===== src/rtl/alu_cmd_pkg.sv =====
// Shared definitions for the UART command frontend of the 8-bit ALU tile:
// ALU control codes, opcode range and FSM state encodings.
package alu_cmd_pkg;

    localparam int DATA_W = 8;

    localparam logic [DATA_W-1:0] CTRL_IDLE = 8'd0;
    localparam logic [DATA_W-1:0] CTRL_LD_A = 8'd1;
    localparam logic [DATA_W-1:0] CTRL_LD_B = 8'd2;
    localparam logic [DATA_W-1:0] CTRL_ADD  = 8'd4;
    localparam logic [DATA_W-1:0] CTRL_SUB  = 8'd5;
    localparam logic [DATA_W-1:0] CTRL_AND  = 8'd6;
    localparam logic [DATA_W-1:0] CTRL_OR   = 8'd7;

    // Opcode bytes accepted in the first position of a frame.
    localparam logic [DATA_W-1:0] OPC_MIN = CTRL_ADD;
    localparam logic [DATA_W-1:0] OPC_MAX = CTRL_OR;

    typedef enum logic [2:0] {
        F_OPC,
        F_A,
        F_B,
        F_ISS_A,
        F_ISS_B,
        F_ISS_OP
    } frame_state_t;

    typedef enum logic [1:0] {
        RX_IDLE,
        RX_START,
        RX_DATA,
        RX_STOP
    } rx_state_t;

    function automatic logic opc_valid(input logic [DATA_W-1:0] b);
        return (b >= OPC_MIN) && (b <= OPC_MAX);
    endfunction

endpackage


===== src/rtl/uart_rx_8n1.sv =====
// 8N1 UART receiver: 2-flop synchronizer, mid-bit sampling timer,
// RX FSM and LSB-first shift register. Emits one-cycle byte/error pulses.
module uart_rx_8n1
    import alu_cmd_pkg::*;
#(
    parameter int CLKS_PER_BIT = 16
) (
    input  logic              clk,
    input  logic              rst_n,
    input  logic              rx_i,
    output logic [DATA_W-1:0] data_byte,
    output logic              byte_valid,
    output logic              frame_err,
    output logic              rx_active
);

    localparam int CNT_W = $clog2(CLKS_PER_BIT);
    localparam logic [CNT_W-1:0] HALF_LAST = CNT_W'(CLKS_PER_BIT / 2 - 1);
    localparam logic [CNT_W-1:0] FULL_LAST = CNT_W'(CLKS_PER_BIT - 1);

    logic              rx_meta;
    logic              rx_s;
    rx_state_t         state;
    rx_state_t         state_nxt;
    logic [CNT_W-1:0]  cnt;
    logic [CNT_W-1:0]  cnt_nxt;
    logic [2:0]        bit_idx;
    logic [2:0]        bit_idx_nxt;
    logic [DATA_W-1:0] shreg;
    logic [DATA_W-1:0] shreg_nxt;
    logic              byte_valid_nxt;
    logic              frame_err_nxt;

    // Two-flop synchronizer; resets to the idle (high) line level.
    always_ff @(posedge clk) begin
        if (!rst_n) begin
            rx_meta <= 1'b1;
            rx_s    <= 1'b1;
        end else begin
            rx_meta <= rx_i;
            rx_s    <= rx_meta;
        end
    end

    // Control state: FSM, bit timer, bit index and the result pulses.
    always_ff @(posedge clk) begin
        if (!rst_n) begin
            state      <= RX_IDLE;
            cnt        <= '0;
            bit_idx    <= '0;
            byte_valid <= 1'b0;
            frame_err  <= 1'b0;
        end else begin
            state      <= state_nxt;
            cnt        <= cnt_nxt;
            bit_idx    <= bit_idx_nxt;
            byte_valid <= byte_valid_nxt;
            frame_err  <= frame_err_nxt;
        end
    end

    // Received data bits; only meaningful alongside byte_valid.
    always_ff @(posedge clk) begin
        shreg <= shreg_nxt;
    end

    // Next-state logic: the timer is re-zeroed at each sample point so
    // later samples stay centred on the bit cells.
    always_comb begin
        state_nxt      = state;
        cnt_nxt        = cnt + 1'b1;
        bit_idx_nxt    = bit_idx;
        shreg_nxt      = shreg;
        byte_valid_nxt = 1'b0;
        frame_err_nxt  = 1'b0;
        case (state)
            RX_IDLE: begin
                cnt_nxt = '0;
                if (!rx_s) state_nxt = RX_START;
            end
            RX_START: begin
                if (cnt == HALF_LAST) begin
                    cnt_nxt     = '0;
                    bit_idx_nxt = '0;
                    state_nxt   = rx_s ? RX_IDLE : RX_DATA;
                end
            end
            RX_DATA: begin
                if (cnt == FULL_LAST) begin
                    cnt_nxt     = '0;
                    shreg_nxt   = {rx_s, shreg[DATA_W-1:1]};
                    bit_idx_nxt = bit_idx + 3'd1;
                    if (bit_idx == 3'd7) state_nxt = RX_STOP;
                end
            end
            RX_STOP: begin
                if (cnt == FULL_LAST) begin
                    cnt_nxt        = '0;
                    state_nxt      = RX_IDLE;
                    byte_valid_nxt = rx_s;
                    frame_err_nxt  = !rx_s;
                end
            end
            default: state_nxt = RX_IDLE;
        endcase
    end

    assign data_byte = shreg;
    assign rx_active = (state != RX_IDLE);

endmodule


===== src/rtl/alu_cmd_uart_frontend.sv =====
// UART command frontend: parses (opcode, A, B) frames from the serial
// receiver and replays them as load-A, load-B, execute steps on the ALU bus.
module alu_cmd_uart_frontend
    import alu_cmd_pkg::*;
#(
    parameter int CLKS_PER_BIT  = 16,
    parameter int FRAME_TIMEOUT = 1023
) (
    input  logic              clk,
    input  logic              rst_n,
    input  logic              rx_i,
    output logic [DATA_W-1:0] out_data,
    output logic [DATA_W-1:0] out_ctrl,
    output logic              out_valid,
    input  logic              out_ready,
    output logic              busy,
    output logic              err_frame,
    output logic              err_opcode,
    output logic              err_overrun
);

    localparam int TMO_W = $clog2(FRAME_TIMEOUT + 1);
    localparam logic [TMO_W-1:0] TMO_LAST = TMO_W'(FRAME_TIMEOUT - 1);

    logic [DATA_W-1:0] rx_byte;
    logic              byte_valid;
    logic              frame_err;
    logic              rx_active;

    frame_state_t      state;
    frame_state_t      state_nxt;
    logic [DATA_W-1:0] op_q;
    logic [DATA_W-1:0] a_q;
    logic [DATA_W-1:0] b_q;
    logic              op_ld;
    logic              a_ld;
    logic              b_ld;
    logic [TMO_W-1:0]  tmo_cnt;
    logic              in_operand;
    logic              tmo_hit;
    logic              issue_ack;
    logic              err_opcode_nxt;
    logic              err_overrun_nxt;
    logic              valid_nxt;
    logic [DATA_W-1:0] ctrl_nxt;
    logic [DATA_W-1:0] data_nxt;

    uart_rx_8n1 #(
        .CLKS_PER_BIT(CLKS_PER_BIT)
    ) u_rx (
        .clk       (clk),
        .rst_n     (rst_n),
        .rx_i      (rx_i),
        .data_byte (rx_byte),
        .byte_valid(byte_valid),
        .frame_err (frame_err),
        .rx_active (rx_active)
    );

    assign in_operand = (state == F_A) || (state == F_B);
    // Fires on the cycle the counter would reach FRAME_TIMEOUT.
    assign tmo_hit    = in_operand && !rx_active && (tmo_cnt == TMO_LAST);
    assign issue_ack  = out_valid && out_ready;

    // Idle timer for a partially received frame; any RX activity restarts it.
    always_ff @(posedge clk) begin
        if (!rst_n) begin
            tmo_cnt <= '0;
        end else if (byte_valid || rx_active || tmo_hit || !in_operand) begin
            tmo_cnt <= '0;
        end else begin
            tmo_cnt <= tmo_cnt + 1'b1;
        end
    end

    // Operand latches; contents only matter once the frame is complete.
    always_ff @(posedge clk) begin
        if (op_ld) op_q <= rx_byte;
        if (a_ld)  a_q  <= rx_byte;
        if (b_ld)  b_q  <= rx_byte;
    end

    // Frame FSM next state; a received byte wins over error and timeout.
    always_comb begin
        state_nxt       = state;
        op_ld           = 1'b0;
        a_ld            = 1'b0;
        b_ld            = 1'b0;
        err_opcode_nxt  = 1'b0;
        err_overrun_nxt = 1'b0;
        case (state)
            F_OPC: begin
                if (byte_valid) begin
                    if (opc_valid(rx_byte)) begin
                        op_ld     = 1'b1;
                        state_nxt = F_A;
                    end else begin
                        err_opcode_nxt = 1'b1;
                    end
                end
            end
            F_A: begin
                if (byte_valid) begin
                    a_ld      = 1'b1;
                    state_nxt = F_B;
                end else if (frame_err || tmo_hit) begin
                    state_nxt = F_OPC;
                end
            end
            F_B: begin
                if (byte_valid) begin
                    b_ld      = 1'b1;
                    state_nxt = F_ISS_A;
                end else if (frame_err || tmo_hit) begin
                    state_nxt = F_OPC;
                end
            end
            F_ISS_A: begin
                err_overrun_nxt = byte_valid;
                if (issue_ack) state_nxt = F_ISS_B;
            end
            F_ISS_B: begin
                err_overrun_nxt = byte_valid;
                if (issue_ack) state_nxt = F_ISS_OP;
            end
            F_ISS_OP: begin
                err_overrun_nxt = byte_valid;
                if (issue_ack) state_nxt = F_OPC;
            end
            default: state_nxt = F_OPC;
        endcase
    end

    // Bus values for the state being entered, so a step is visible
    // together with its state and holds while the consumer stalls.
    always_comb begin
        valid_nxt = 1'b0;
        ctrl_nxt  = CTRL_IDLE;
        data_nxt  = '0;
        case (state_nxt)
            F_ISS_A: begin
                valid_nxt = 1'b1;
                ctrl_nxt  = CTRL_LD_A;
                data_nxt  = a_q;
            end
            F_ISS_B: begin
                valid_nxt = 1'b1;
                ctrl_nxt  = CTRL_LD_B;
                data_nxt  = b_q;
            end
            F_ISS_OP: begin
                valid_nxt = 1'b1;
                ctrl_nxt  = op_q;
            end
            default: ;
        endcase
    end

    // State and registered outputs.
    always_ff @(posedge clk) begin
        if (!rst_n) begin
            state       <= F_OPC;
            out_valid   <= 1'b0;
            out_ctrl    <= '0;
            out_data    <= '0;
            busy        <= 1'b0;
            err_frame   <= 1'b0;
            err_opcode  <= 1'b0;
            err_overrun <= 1'b0;
        end else begin
            state       <= state_nxt;
            out_valid   <= valid_nxt;
            out_ctrl    <= ctrl_nxt;
            out_data    <= data_nxt;
            busy        <= (state_nxt != F_OPC);
            err_frame   <= frame_err;
            err_opcode  <= err_opcode_nxt;
            err_overrun <= err_overrun_nxt;
        end
    end

endmodule

===== config.mk =====
export PLATFORM = asap7
export DESIGN_NAME = alu_cmd_uart_frontend
export DESIGN_NICKNAME = d
export VERILOG_FILES = /design/src/rtl/alu_cmd_pkg.sv /design/src/rtl/uart_rx_8n1.sv /design/src/rtl/alu_cmd_uart_frontend.sv
export SDC_FILE = /design/constraint.sdc
export NUM_CORES = 1
export LEC_CHECK = 0
export BUFFER_PORTS_ARGS = -buffer_cell BUFx2_ASAP7_75t_R
export CORE_ASPECT_RATIO = 0.9
export CORE_MARGIN = 1.2
export CORE_UTILIZATION = 45
export CORNER = BC
export CTS_CLUSTER_SIZE = 8
export DETAILED_ROUTE_END_ITERATION = 6
export PLACE_DENSITY = 0.68
export SYNTH_ARGS = -nofsm -noshare
export SYNTH_HDL_FRONTEND = slang
export SYNTH_SLANG_ARGS = --single-unit
export TNS_END_PERCENT = 20

===== constraint.sdc =====
# times in ps, capacitances in fF
create_clock -name clk -period 543 [get_ports clk]
set_input_delay 54.3 -clock clk [delete_from_list [all_inputs] [get_ports clk]]
set_output_delay 54.3 -clock clk [all_outputs]
set_load 0.5 [all_outputs]

==> results by group, run 1 <==
Run status
  – Status: finished, final reports clean

Finish
  – Final Instance Area: 51.35 um^2
  – Commonest non-fill, non-tap cell in the layout: DFFHQNx1
  – Most frequent cells in the layout: DFFHQNx1 (79), INVx1 (36), AND2x2 (35)
  – Ant diodes: 0
  – Fillers: 495
  – Final layout net count: 355
  – Ratio of cells with drive above 1 in the final layout: 31.18%
  – Area grow syn2layout: 10.44%

Floorplan
  – Rows: 35
  – Initial Utilization: a little under half
  – Chip Width: 13.11 um
  – CORE AREA: about 100 um^2
  – Die area: 157.9 um^2
  – Ports: 25
  – Die Y: 12.04 um

GRT
  – Gr usage total: 5.333%
  – Pin count of the biggest net entering global routing: 17
  – First-pass GRT wire length: 1.132 mm
  – Final global-route overflow total: 0
  – Vias in the first global route: roughly 2400

Worst setup path
  – R2R cell count: 5
  – Setup crit start kind: register
  – Kind of critical path: reg2reg
  – CP Capture Type: register
  – Critical Path AT: 263 ps
  – RR Endpoint: busy$_SDFF_PN0_
  – Crit-path max FO: 11
  – Worst r2r src: state[0]$_SDFF_PN0_
  – Worst Path Required: approximately 600 ps
  – Worst setup startpoint: state[0]$_SDFF_PN0_
  – Reg2reg setup slack: 319 ps

Clocking
  – Clk sinks: 79
  – CTS Hold Bufs: 0
  – CTS H-tree lvls: 3
  – Post-CTS resize count: 0
  – Maximum buffer depth of the clock tree: 2
  – CTS buffer count: 9
  – Worst skew pair latency: ~46 ps
  – CTS root buf: BUFx4
  – CTS tree: done
  – Number of post-CTS setup repair buffers: 0
  – Worst-path clk slew: ~19 ps

Worst hold path
  – Hold_sp: rx_i
  – WHS Endpoint: u_rx.rx_meta$_SDFF_PN1_
  – Hold path depth: 2
  – Hold Crit Class: in2reg

Place
  – Gpl congestion: around 0.56
  – IO buf count: 24
  – Placed Area: around 49 um^2
  – Dpl hpwl: 481.2 um

STA
  – Final setup vio count: 0
  – Skew final: 2.804 ps
  – Period utilization: around two fifths
  – Hold violation count in the final report: 0
  – TNS Setup: 0 ps
  – Fmax: roughly 4.5 GHz
  – Slew HR: 75.80%
  – Final min period: 223.5 ps
  – RSZ-0062 raised after global routing: false
  – Worst Tran Pin Value: 77.43 ps
  – Slew Viols, Final: 0

Routing
  – DR vias/cell: 6.202
  – DR WL/cell: 1.570 um
  – Via count: around 2600
  – Routed Wire Length: approximately 670 um
  – Initial DRC count: 53
  – First drt pass iteration count: 2
  – Post-route DRC: 0
  – Post-route ant nets: 0

Synth
  – Netlist Area Pre-Place: between 40 and 50 um^2
  – Syn nets: 333
  – Gate Count Post-Synth: between 300 and 400
  – Register area share after synthesis: 49.55%
  – Netlist cell types: 30
  – Synth Register Bits: 79
  – Syn. warnings: 1
  – Syn_area_per_cell: ~0.14 um^2

Power
  – Max VDD drop: about 0.0030 V
  – Post-layout total power: 0.0004021 W
  – Leak pwr: 31.91 nW
  – PwrDens: 7831 nW/um^2

Flow run
  – Max-cap violations: 0
## sequential cells by signal (all words and copies together) (netlist names)
register and count:
a_q 8, b_q 8, busy 1, err_frame 1, err_opcode 1, err_overrun 1, op_q 8, out_ctrl 8
out_data 8, out_valid 1, state 3, tmo_cnt 10, u_rx.bit_idx 3, u_rx.byte_valid 1, u_rx.cnt 4, u_rx.data_byte 8
u_rx.frame_err 1, u_rx.rx_meta 1, u_rx.rx_s 1, u_rx.state 2
## metal layers
layer / wire length, um / track usage, % / vias to the layer above
M7: 0 / 0 / -
M6: 0 / 0 / 0
M5: 18 / 1.910 / 0
M4: 45 / 2.038 / 21
M3: 303 / 9.779 / 84
M2: 302 / 12.41 / 1397
M1: - / - / 1140
## per-stage QoR
stage / setup slack, ps / cells / util, % / hold WS [ps]
after global routing: 316.5 / 426 / 51.08 / 18.32
after floorplan: 356.1 / 329 / - / 30.38
after CTS: 321.9 / 426 / 51.08 / 19.98
final: 319.5 / 426 / 51.08 / 21.19
after detailed placement: 319.3 / 410 / 48.89 / 30.63
after global placement: 322.3 / 410 / 48.89 / 30.90
## how the worst max path moves through the flow
stage	end	slack, ps
after global routing	busy$_SDFF_PN0_	316
final	busy$_SDFF_PN0_	319
after floorplan	out_ctrl[0]$_SDFF_PN0_	356
after global placement	out_data[5]$_SDFF_PN0_	322
after detailed placement	out_data[6]$_SDFF_PN0_	319
after CTS	busy$_SDFF_PN0_	322
## power by group
part | switching (W) | total [W] | internal [W]
Combinational | 0.00000292 | 0.00000517 | 0.00000223
Sequential | 0.00000155 | 0.000220 | 0.000219
Clock | 0.0000784 | 0.000177 | 0.0000981
## cell usage after synthesis
| cell type | n | area (um^2) |
|---|---|---|
| AND3x1 | 17 | 1.487 |
| BUFx2 | 8 | 0.5832 |
| OA21x2 | 9 | 0.9185 |
| OA31x2 | 3 | 0.6561 |
| NOR2x1 | 24 | 2.100 |
| AO32x1 | 1 | 0.1166 |
| OR4x1 | 6 | 0.6124 |
| OR2x4 | 1 | 0.1166 |
| BUFx6f | 2 | 0.2916 |
| NAND3x1 | 1 | 0.1604 |
| OA22x2 | 8 | 1.166 |
| OR2x2 | 4 | 0.3499 |
| OR3x1 | 12 | 1.050 |
| INVx1 | 36 | 1.575 |
| AND4x1 | 6 | 0.6124 |
| OAI22x1 | 1 | 0.1458 |
| NOR3x1 | 2 | 0.3208 |
| DFFHQNx1 | 79 | 23.04 |
| OA211x2 | 5 | 0.5832 |
| OR5x1 | 7 | 0.8165 |
| BUFx3 | 3 | 0.2624 |
| INVx2 | 2 | 0.1166 |
| XOR2x2 | 4 | 0.6415 |
| AOI21x1 | 23 | 2.683 |
| AOI211x1 | 1 | 0.1750 |
| AO21x1 | 3 | 0.2624 |
| XNOR2x1 | 1 | 0.1750 |
| AND2x2 | 35 | 3.062 |
| NAND2x1 | 17 | 1.487 |
| OAI21x1 | 8 | 0.9331 |
## worst max-delay path: stages (launching register included)
cell and delay, ps:
DFFHQNx1 66, INVx1 19, AND3x1 25, OR4x1 55, NAND3x1 27, OA31x2 23
## layout make-up
type                       instances  area [um^2]  area share (%)
multi-input combinational        199        20.63           40.18
clock inverter                     2       0.1895          0.3691
clock buffer                      14        2.012           3.918
sequential                        79        23.04           44.86
timing repair buffer              24        1.750           3.407
tap                               70        2.041           3.975
inverter                          38        1.691           3.294
## cell families after synthesis
family                    Yosys count  share of synthesized area, %
AOI/OAI and AO/OA                  62                         16.43
xor gates and xnor gates            5                         1.756
buffers and inverters              51                         6.083
DFF                                79                         49.55
and+or+nand+nor                   132                         26.18
Power figures use the tool's default switching activity.
==> run 2: changes to the inputs <==
==> constraint.sdc (replaced) <==
# times in ps, capacitances in fF
create_clock -name clk -period 215 [get_ports clk]
set_input_delay 21.5 -clock clk [delete_from_list [all_inputs] [get_ports clk]]
set_output_delay 21.5 -clock clk [all_outputs]
set_load 0.5 [all_outputs]
==> run 2 against run 1 <==
  * Utilization increased by 1.6 points
  * Register-to-register slack got worse by 300 ps
  * Via count increased by 3.5%
  * Total power increased to 2.6 times the previous value
  * Final cell count increased by 3.8%
  * Global-route usage increased by 0.098 points
  * Die area unchanged
  * Clock power increased to 2.7 times the previous value
  * Sequential share of layout area decreased by 1.3 points
  * Hold slack got worse by 16 ps
  * Sequential cell count unchanged
  * Count of clock-buffer cells in the layout decreased by 1
==> results by group, run 2 (synthesis gave the netlist of run 1 again) <==
Run status
  – Status: finished, final reports clean

Worst hold path
  – Hold_sp: rst_n
  – WHS Endpoint: u_rx.rx_s$_SDFF_PN1_
  – Hold path depth: 3
  – Hold Crit Class: in2reg

Clocking
  – Number of post-CTS setup repair buffers: 0
  – Post-CTS resize count: 0
  – Worst skew pair latency: ~47 ps
  – CTS H-tree lvls: 3
  – CTS root buf: BUFx4
  – Clk sinks: between 70 and 80
  – CTS tree: done
  – Maximum buffer depth of the clock tree: 2
  – Worst-path clk slew: about 18 ps
  – CTS buffer count: 9

Floorplan
  – Rows: 35
  – CORE AREA: 100.5 um^2
  – Initial Utilization: 46.25%
  – Ports: 25
  – Die area: 157.9 um^2
  – Die Y: about 12 um
  – Chip Width: ~13 um

Routing
  – Post-route DRC: 0
  – Routed Wire Length: ~670 um
  – DR vias/cell: 6.186
  – Initial DRC count: 110
  – Via count: 2734
  – Post-route ant nets: 0
  – DR WL/cell: 1.518 um
  – First drt pass iteration count: 4

Place
  – Inst Count DP: approximately 420
  – Placed Area: between 50 and 60 um^2
  – Gpl congestion: 0.5546
  – IO buf count: 24
  – Dpl hpwl: 488.6 um
  – Worst slack, placed: 22.61 ps

STA
  – Final min period: 194.6 ps
  – Period utilization: 90.52%
  – TNS Setup: 0 ps
  – Skew final: 3.413 ps
  – Hold violation count in the final report: 0
  – RSZ-0062 raised after global routing: false
  – Slew Viols, Final: 0
  – Setup WS post-layout: 20.38 ps
  – Slew HR: 80.11%
  – Final setup vio count: 0
  – Fmax: between 5 and 6 GHz
  – Worst Tran Pin Value: 63.64 ps

Worst setup path
  – Slowest stage delay, CP: 62 ps
  – Setup crit start kind: register
  – Reg2reg setup slack: 20 ps
  – Delay-heaviest family, CP: simple AND/OR/NAND/NOR gates
  – Worst r2r src: state[1]$_SDFF_PN0_
  – Worst path cell trace: OR5x1, OA21x2, OR3x1, OAI21x1
  – Crit-path max FO: 10
  – CP bufs+invs: 0
  – R2R cell count: 4
  – RR Endpoint: out_ctrl[0]$_SDFF_PN0_
  – Kind of critical path: reg2reg
  – Slowest-stage cell, CP: DFFHQNx1
  – Critical Path AT: about 230 ps
  – Worst Path Required: 250 ps
  – CP Capture Type: register

Finish
  – Final layout net count: 372
  – Ratio of cells with drive above 1 in the final layout: 34.14%
  – Final Instance Area: 52.91 um^2
  – Commonest non-fill, non-tap cell in the layout: DFFHQNx1
  – Area grow syn2layout: 13.80%
  – Fin cells: 442
  – Most frequent cells in the layout: DFFHQNx1 (79), INVx1 (36), AND2x2 (35)
  – Largest register FFs: 10
  – Ant diodes: 0
  – Top reg by flops: tmo_cnt

Power
  – Post-layout total power: 0.001042 W
  – Leak pwr: 34.10 nW
  – Max VDD drop: 0.009991 V
  – PwrDens: 19690 nW/um^2

GRT
  – Pin count of the biggest net entering global routing: 17
  – Final global-route overflow total: 0
  – Vias in the first global route: 2607
  – First-pass GRT wire length: 1.161 mm
  – Gr usage total: 5.431%

Flow run
  – Max-cap violations: 0
## run 2: metrics by stage
step | utilization [%] | hold WS [ps]
3_3_place_gp | 50.11 | 30.63
5_1_grt | 52.63 | 4.783
3_5_place_dp | 50.11 | 31.21
6_report | 52.63 | 5.287
2_1_floorplan | - | 26.05
4_1_cts | 52.63 | 4.292
## run 2: where the power goes
group          switching, W  leakage, nW  total [W]  internal (W)
Combinational    0.00000795         20.4  0.0000149    0.00000698
Clock              0.000198         2.04   0.000470      0.000272
Sequential       0.00000392         11.7   0.000557      0.000553
Total              0.000210         34.1    0.00104      0.000832
## run 2: worst reg2reg max path: cells and delay by family (launching register included)
family / cells / stage delay (ps)
AO/OA/AOI/OAI: 2 / 38
AND/OR/NAND/NOR: 2 / 84
flip-flops: 1 / 62
## run 2: what timing repair did
| item | in CTS | in global routing |
|---|---|---|
| endpoints found under the hold margin | 5 | 0 |
| endpoints found under the setup margin | 0 | 0 |
| hold buffers | 3 | 0 |
## run 2: how the worst max path moves through the flow
stage                                   start                     end  slack, ps  depth (start not counted)
after floorplan           state[2]$_SDFF_PN0_  out_ctrl[0]$_SDFF_PN0_         28                          6
after global placement    state[1]$_SDFF_PN0_         busy$_SDFF_PN0_         24                          5
after detailed placement  state[1]$_SDFF_PN0_         busy$_SDFF_PN0_         23                          5
after CTS                 state[1]$_SDFF_PN0_  out_ctrl[0]$_SDFF_PN0_         21                          4
after global routing      state[1]$_SDFF_PN0_  out_ctrl[0]$_SDFF_PN0_         17                          4
final                     state[1]$_SDFF_PN0_  out_ctrl[0]$_SDFF_PN0_         20                          4
## run 2: final cells by class
| cell class | instances | area, um^2 |
|---|---|---|
| multi-input combinational | 199 | 20.63 |
| fill | 504 | 47.62 |
| tap | 70 | 2.041 |
| sequential | 79 | 23.04 |
| clock inverter | 2 | 0.1750 |
| timing repair buffer | 41 | 3.193 |
| clock buffer | 13 | 2.143 |
| inverter | 38 | 1.691 |
## run 2: per-layer routing
metal | global-route usage (%) | wire (um) | vias up
M3 | 10.08 | 309 | 79
M2 | 12.86 | 310 | 1464
M1 | - | - | 1173
M5 | 1.833 | 15 | 0
M6 | 0 | 0 | 0
M7 | 0 | 0 | -
M4 | 1.768 | 34 | 18
==> run 3: changes to the inputs <==
--- a/config.mk
+++ b/config.mk
@@ -5,6 +5,7 @@
 export SDC_FILE = /design/constraint.sdc
 export NUM_CORES = 1
 export LEC_CHECK = 0
+export ABC_AREA = 1
 export BUFFER_PORTS_ARGS = -buffer_cell BUFx2_ASAP7_75t_R
 export CORE_ASPECT_RATIO = 0.9
 export CORE_MARGIN = 1.2
==> run 3 against run 2 <==
  * Utilization shrank 0.17 points
  * Sequential cell count is the same
  * Critical path type unchanged
  * Worst setup slack lost 9.3 ps
  * Die area grew 6.0%
  * Non-clock buffer count shrank 3
  * Clock skew shrank 0.39 ps
  * Count of clock-buffer cells in the layout shrank 2
  * Hold slack lost 1.9 ps
  * Global-route usage grew 0.18 points
  * Critical path depth grew 3
  * Synthesized cell count grew 20%
==> results by group, run 3 <==
Finish
  – Final layout net count: roughly 430
  – Top reg by flops: tmo_cnt
  – Ratio of cells with drive above 1 in the final layout: 20.23%
  – Fin util: a little over half
  – Area grow syn2layout: 12.43%
  – Most frequent cells in the layout: INVx1 (82), DFFHQNx1 (79), NOR2x1 (56)
  – Fillers: 559
  – Commonest non-fill, non-tap cell in the layout: INVx1
  – Largest register FFs: 10
  – Ant diodes: 0

Floorplan
  – Ports: 25
  – Chip Width: 13.51 um
  – Rows: 36
  – Die area: 167.4 um^2
  – Initial Utilization: 46.66%
  – Die Y: 12.40 um
  – CORE AREA: 107.1 um^2

STA
  – Slew HR: 78.15%
  – Skew final: approximately 3.0 ps
  – Final min period: about 200 ps
  – Hold violation count in the final report: 0
  – Worst Tran Pin Value: 69.92 ps
  – Period utilization: 94.87%
  – TNS Setup: 0 ps
  – Fmax: 4.903 GHz
  – RSZ-0062 raised after global routing: false
  – Final setup vio count: 0
  – Slew Viols, Final: 0

Worst setup path
  – CP most frequent cell: AOI21x1
  – Critical Path AT: ~240 ps
  – Worst Path Required: 254 ps
  – Worst path cell trace: INVx3, NAND3x1, AOI21x1, INVx1, OR4x1, BUFx3, AOI21x1
  – Kind of critical path: reg2reg
  – Slowest stage delay, CP: between 60 and 70 ps
  – CP Capture Type: register
  – Slowest-stage cell, CP: DFFHQNx1
  – Setup crit start kind: register
  – Crit-path max FO: 6

Synth
  – Netlist Area Pre-Place: 49.97 um^2
  – Synth Register Bits: between 70 and 80
  – Syn. warnings: 1
  – Synth async-reset ratio: 0%
  – Area leader, netlist: DFFHQNx1
  – Register area share after synthesis: 46.10%
  – Syn_area_per_cell: 0.1265 um^2
  – Share of the synthesized area in the top cell type: 46.10%
  – Area contributors post-synth: DFFHQNx1 (46%), NOR2x1 (9.8%), INVx1 (7.2%)
  – Top-count cell post-synth: INVx1
  – Netlist cell types: 31
  – Top_reg_cell synth: DFFHQNx1
  – Post-synth top cells: INVx1 (82), DFFHQNx1 (79), NOR2x1 (56)
  – Syn nets: between 300 and 400
  – Gate Count Post-Synth: 395

GRT
  – First-pass GRT wire length: about 1.2 mm
  – Gr usage total: 5.608%
  – Vias in the first global route: 2843
  – Pin count of the biggest net entering global routing: 17
  – Final global-route overflow total: 0

Routing
  – Routed Wire Length: 703 um
  – M2 wire length: 310 um
  – DR vias/cell: between 5 and 6
  – Post-route ant nets: 0
  – Post-route DRC: 0
  – First drt pass iteration count: 2
  – M3 Routed Length: 332 um
  – Via count: 2907
  – DR WL/cell: roughly 1.4 um
  – Initial DRC count: 54
  – M4 Wirelength: around 40 um

Place
  – IO buf count: 24
  – Gpl congestion: 0.5504
  – Dpl hpwl: 535.6 um

Power
  – PwrDens: 20190 nW/um^2
  – Max VDD drop: 0.01088 V
  – Leak pwr: approximately 35 nW

Clocking
  – Worst-path clk slew: approximately 20 ps
  – Number of post-CTS setup repair buffers: 0
  – Maximum buffer depth of the clock tree: 2
  – CTS H-tree lvls: 3
  – Clk sinks: 79
  – Worst skew pair latency: 48 ps
  – CTS buffer count: 9
  – CTS tree: done
  – CTS root buf: BUFx4

Worst hold path
  – Hold Crit Class: in2reg

Flow run
  – Max-cap violations: 0

Run status
  – Status: finished, final reports clean
[run 3: changes by cell type after synthesis, sizes merged, moves of 5 or more]
cell,previous run,this run
AND4,6,0
NAND2,17,36
NAND3,1,10
OR3,12,0
OA22,8,0
NOR2,24,57
AO21,3,37
INV,38,87
OA21,9,4
OR5,7,0
AND2,35,6
[run 3: worst max-delay path: cells and delay by family, from the launching register on]
| kind | cells | cell delay [ps] |
|---|---|---|
| flip-flops | 1 | 60 |
| AO/OA/AOI/OAI | 2 | 27 |
| buffers and inverters | 3 | 55 |
| AND/OR/NAND/NOR | 2 | 50 |
[run 3: area by class of cell]
class | instances | area, um^2 | share of cell area (%)
repair buffers | 38 | 2.931 | 5.217
clock buffers | 11 | 1.793 | 3.192
multi-input cells | 215 | 21.68 | 38.59
clock inverters | 5 | 0.7144 | 1.272
well taps | 72 | 2.100 | 3.737
inverters | 87 | 3.922 | 6.982
flip-flops and latches | 79 | 23.04 | 41.01
[run 3: stage by stage]
step	power, W	worst slack [ps]	hold WS [ps]	cells	cell area (um^2)
2_1_floorplan	0.0006824	22.33	26.74	395	49.97
3_3_place_gp	0.0006909	10.28	30.48	488	53.45
3_5_place_dp	0.0006923	8.869	31.20	488	53.45
4_1_cts	0.001141	11.40	2.729	507	56.18
5_1_grt	0.001165	1.253	2.419	507	56.18
6_report	0.001134	11.03	3.411	507	56.18
[run 3: cells by family after synthesis]
| logic type | after synthesis | share of synthesized area (%) |
|---|---|---|
| compound gates | 76 | 15.58 |
| xor+xnor | 4 | 1.284 |
| buf+inv | 101 | 10.50 |
| flops | 79 | 46.10 |
| simple gates | 135 | 26.52 |
[run 3: power by group]
part / internal (W) / switching (W)
Combinational: 0.0000339 / 0.0000529
Clock: 0.000242 / 0.000221
Sequential: 0.000569 / 0.0000149
Total: 0.000845 / 0.000289
[run 3: final timing paths]
check                                             start                     to  slack, ps  cells after the start
worst min register to register  u_rx.rx_meta$_SDFF_PN1_   u_rx.rx_s$_SDFF_PN1_         28                      1
worst min-delay path                              rst_n   u_rx.rx_s$_SDFF_PN1_          3                      3
worst max-delay path                state[0]$_SDFF_PN0_  tmo_cnt[9]$_SDFF_PP0_         11                      7
worst max register to register      state[0]$_SDFF_PN0_  tmo_cnt[9]$_SDFF_PP0_         11                      7
[run 3: per-layer routing]
| metal | global-route usage (%) | vias to the layer above | part of all wire [%] |
|---|---|---|---|
| M3 | 11.27 | 71 | 47 |
| M7 | 0 | - | 0 |
| M5 | 1.881 | 0 | 2.8 |
| M2 | 12.06 | 1531 | 44 |
| M1 | - | 1284 | - |
| M4 | 2.213 | 21 | 5.7 |
| M6 | 0 | 0 | 0 |
[run 3: timing repair]
item                      4_1_cts  5_1_grt
hold buffers                    3        0
gates resized for setup         0        0
hold endpoints to repair        2        0
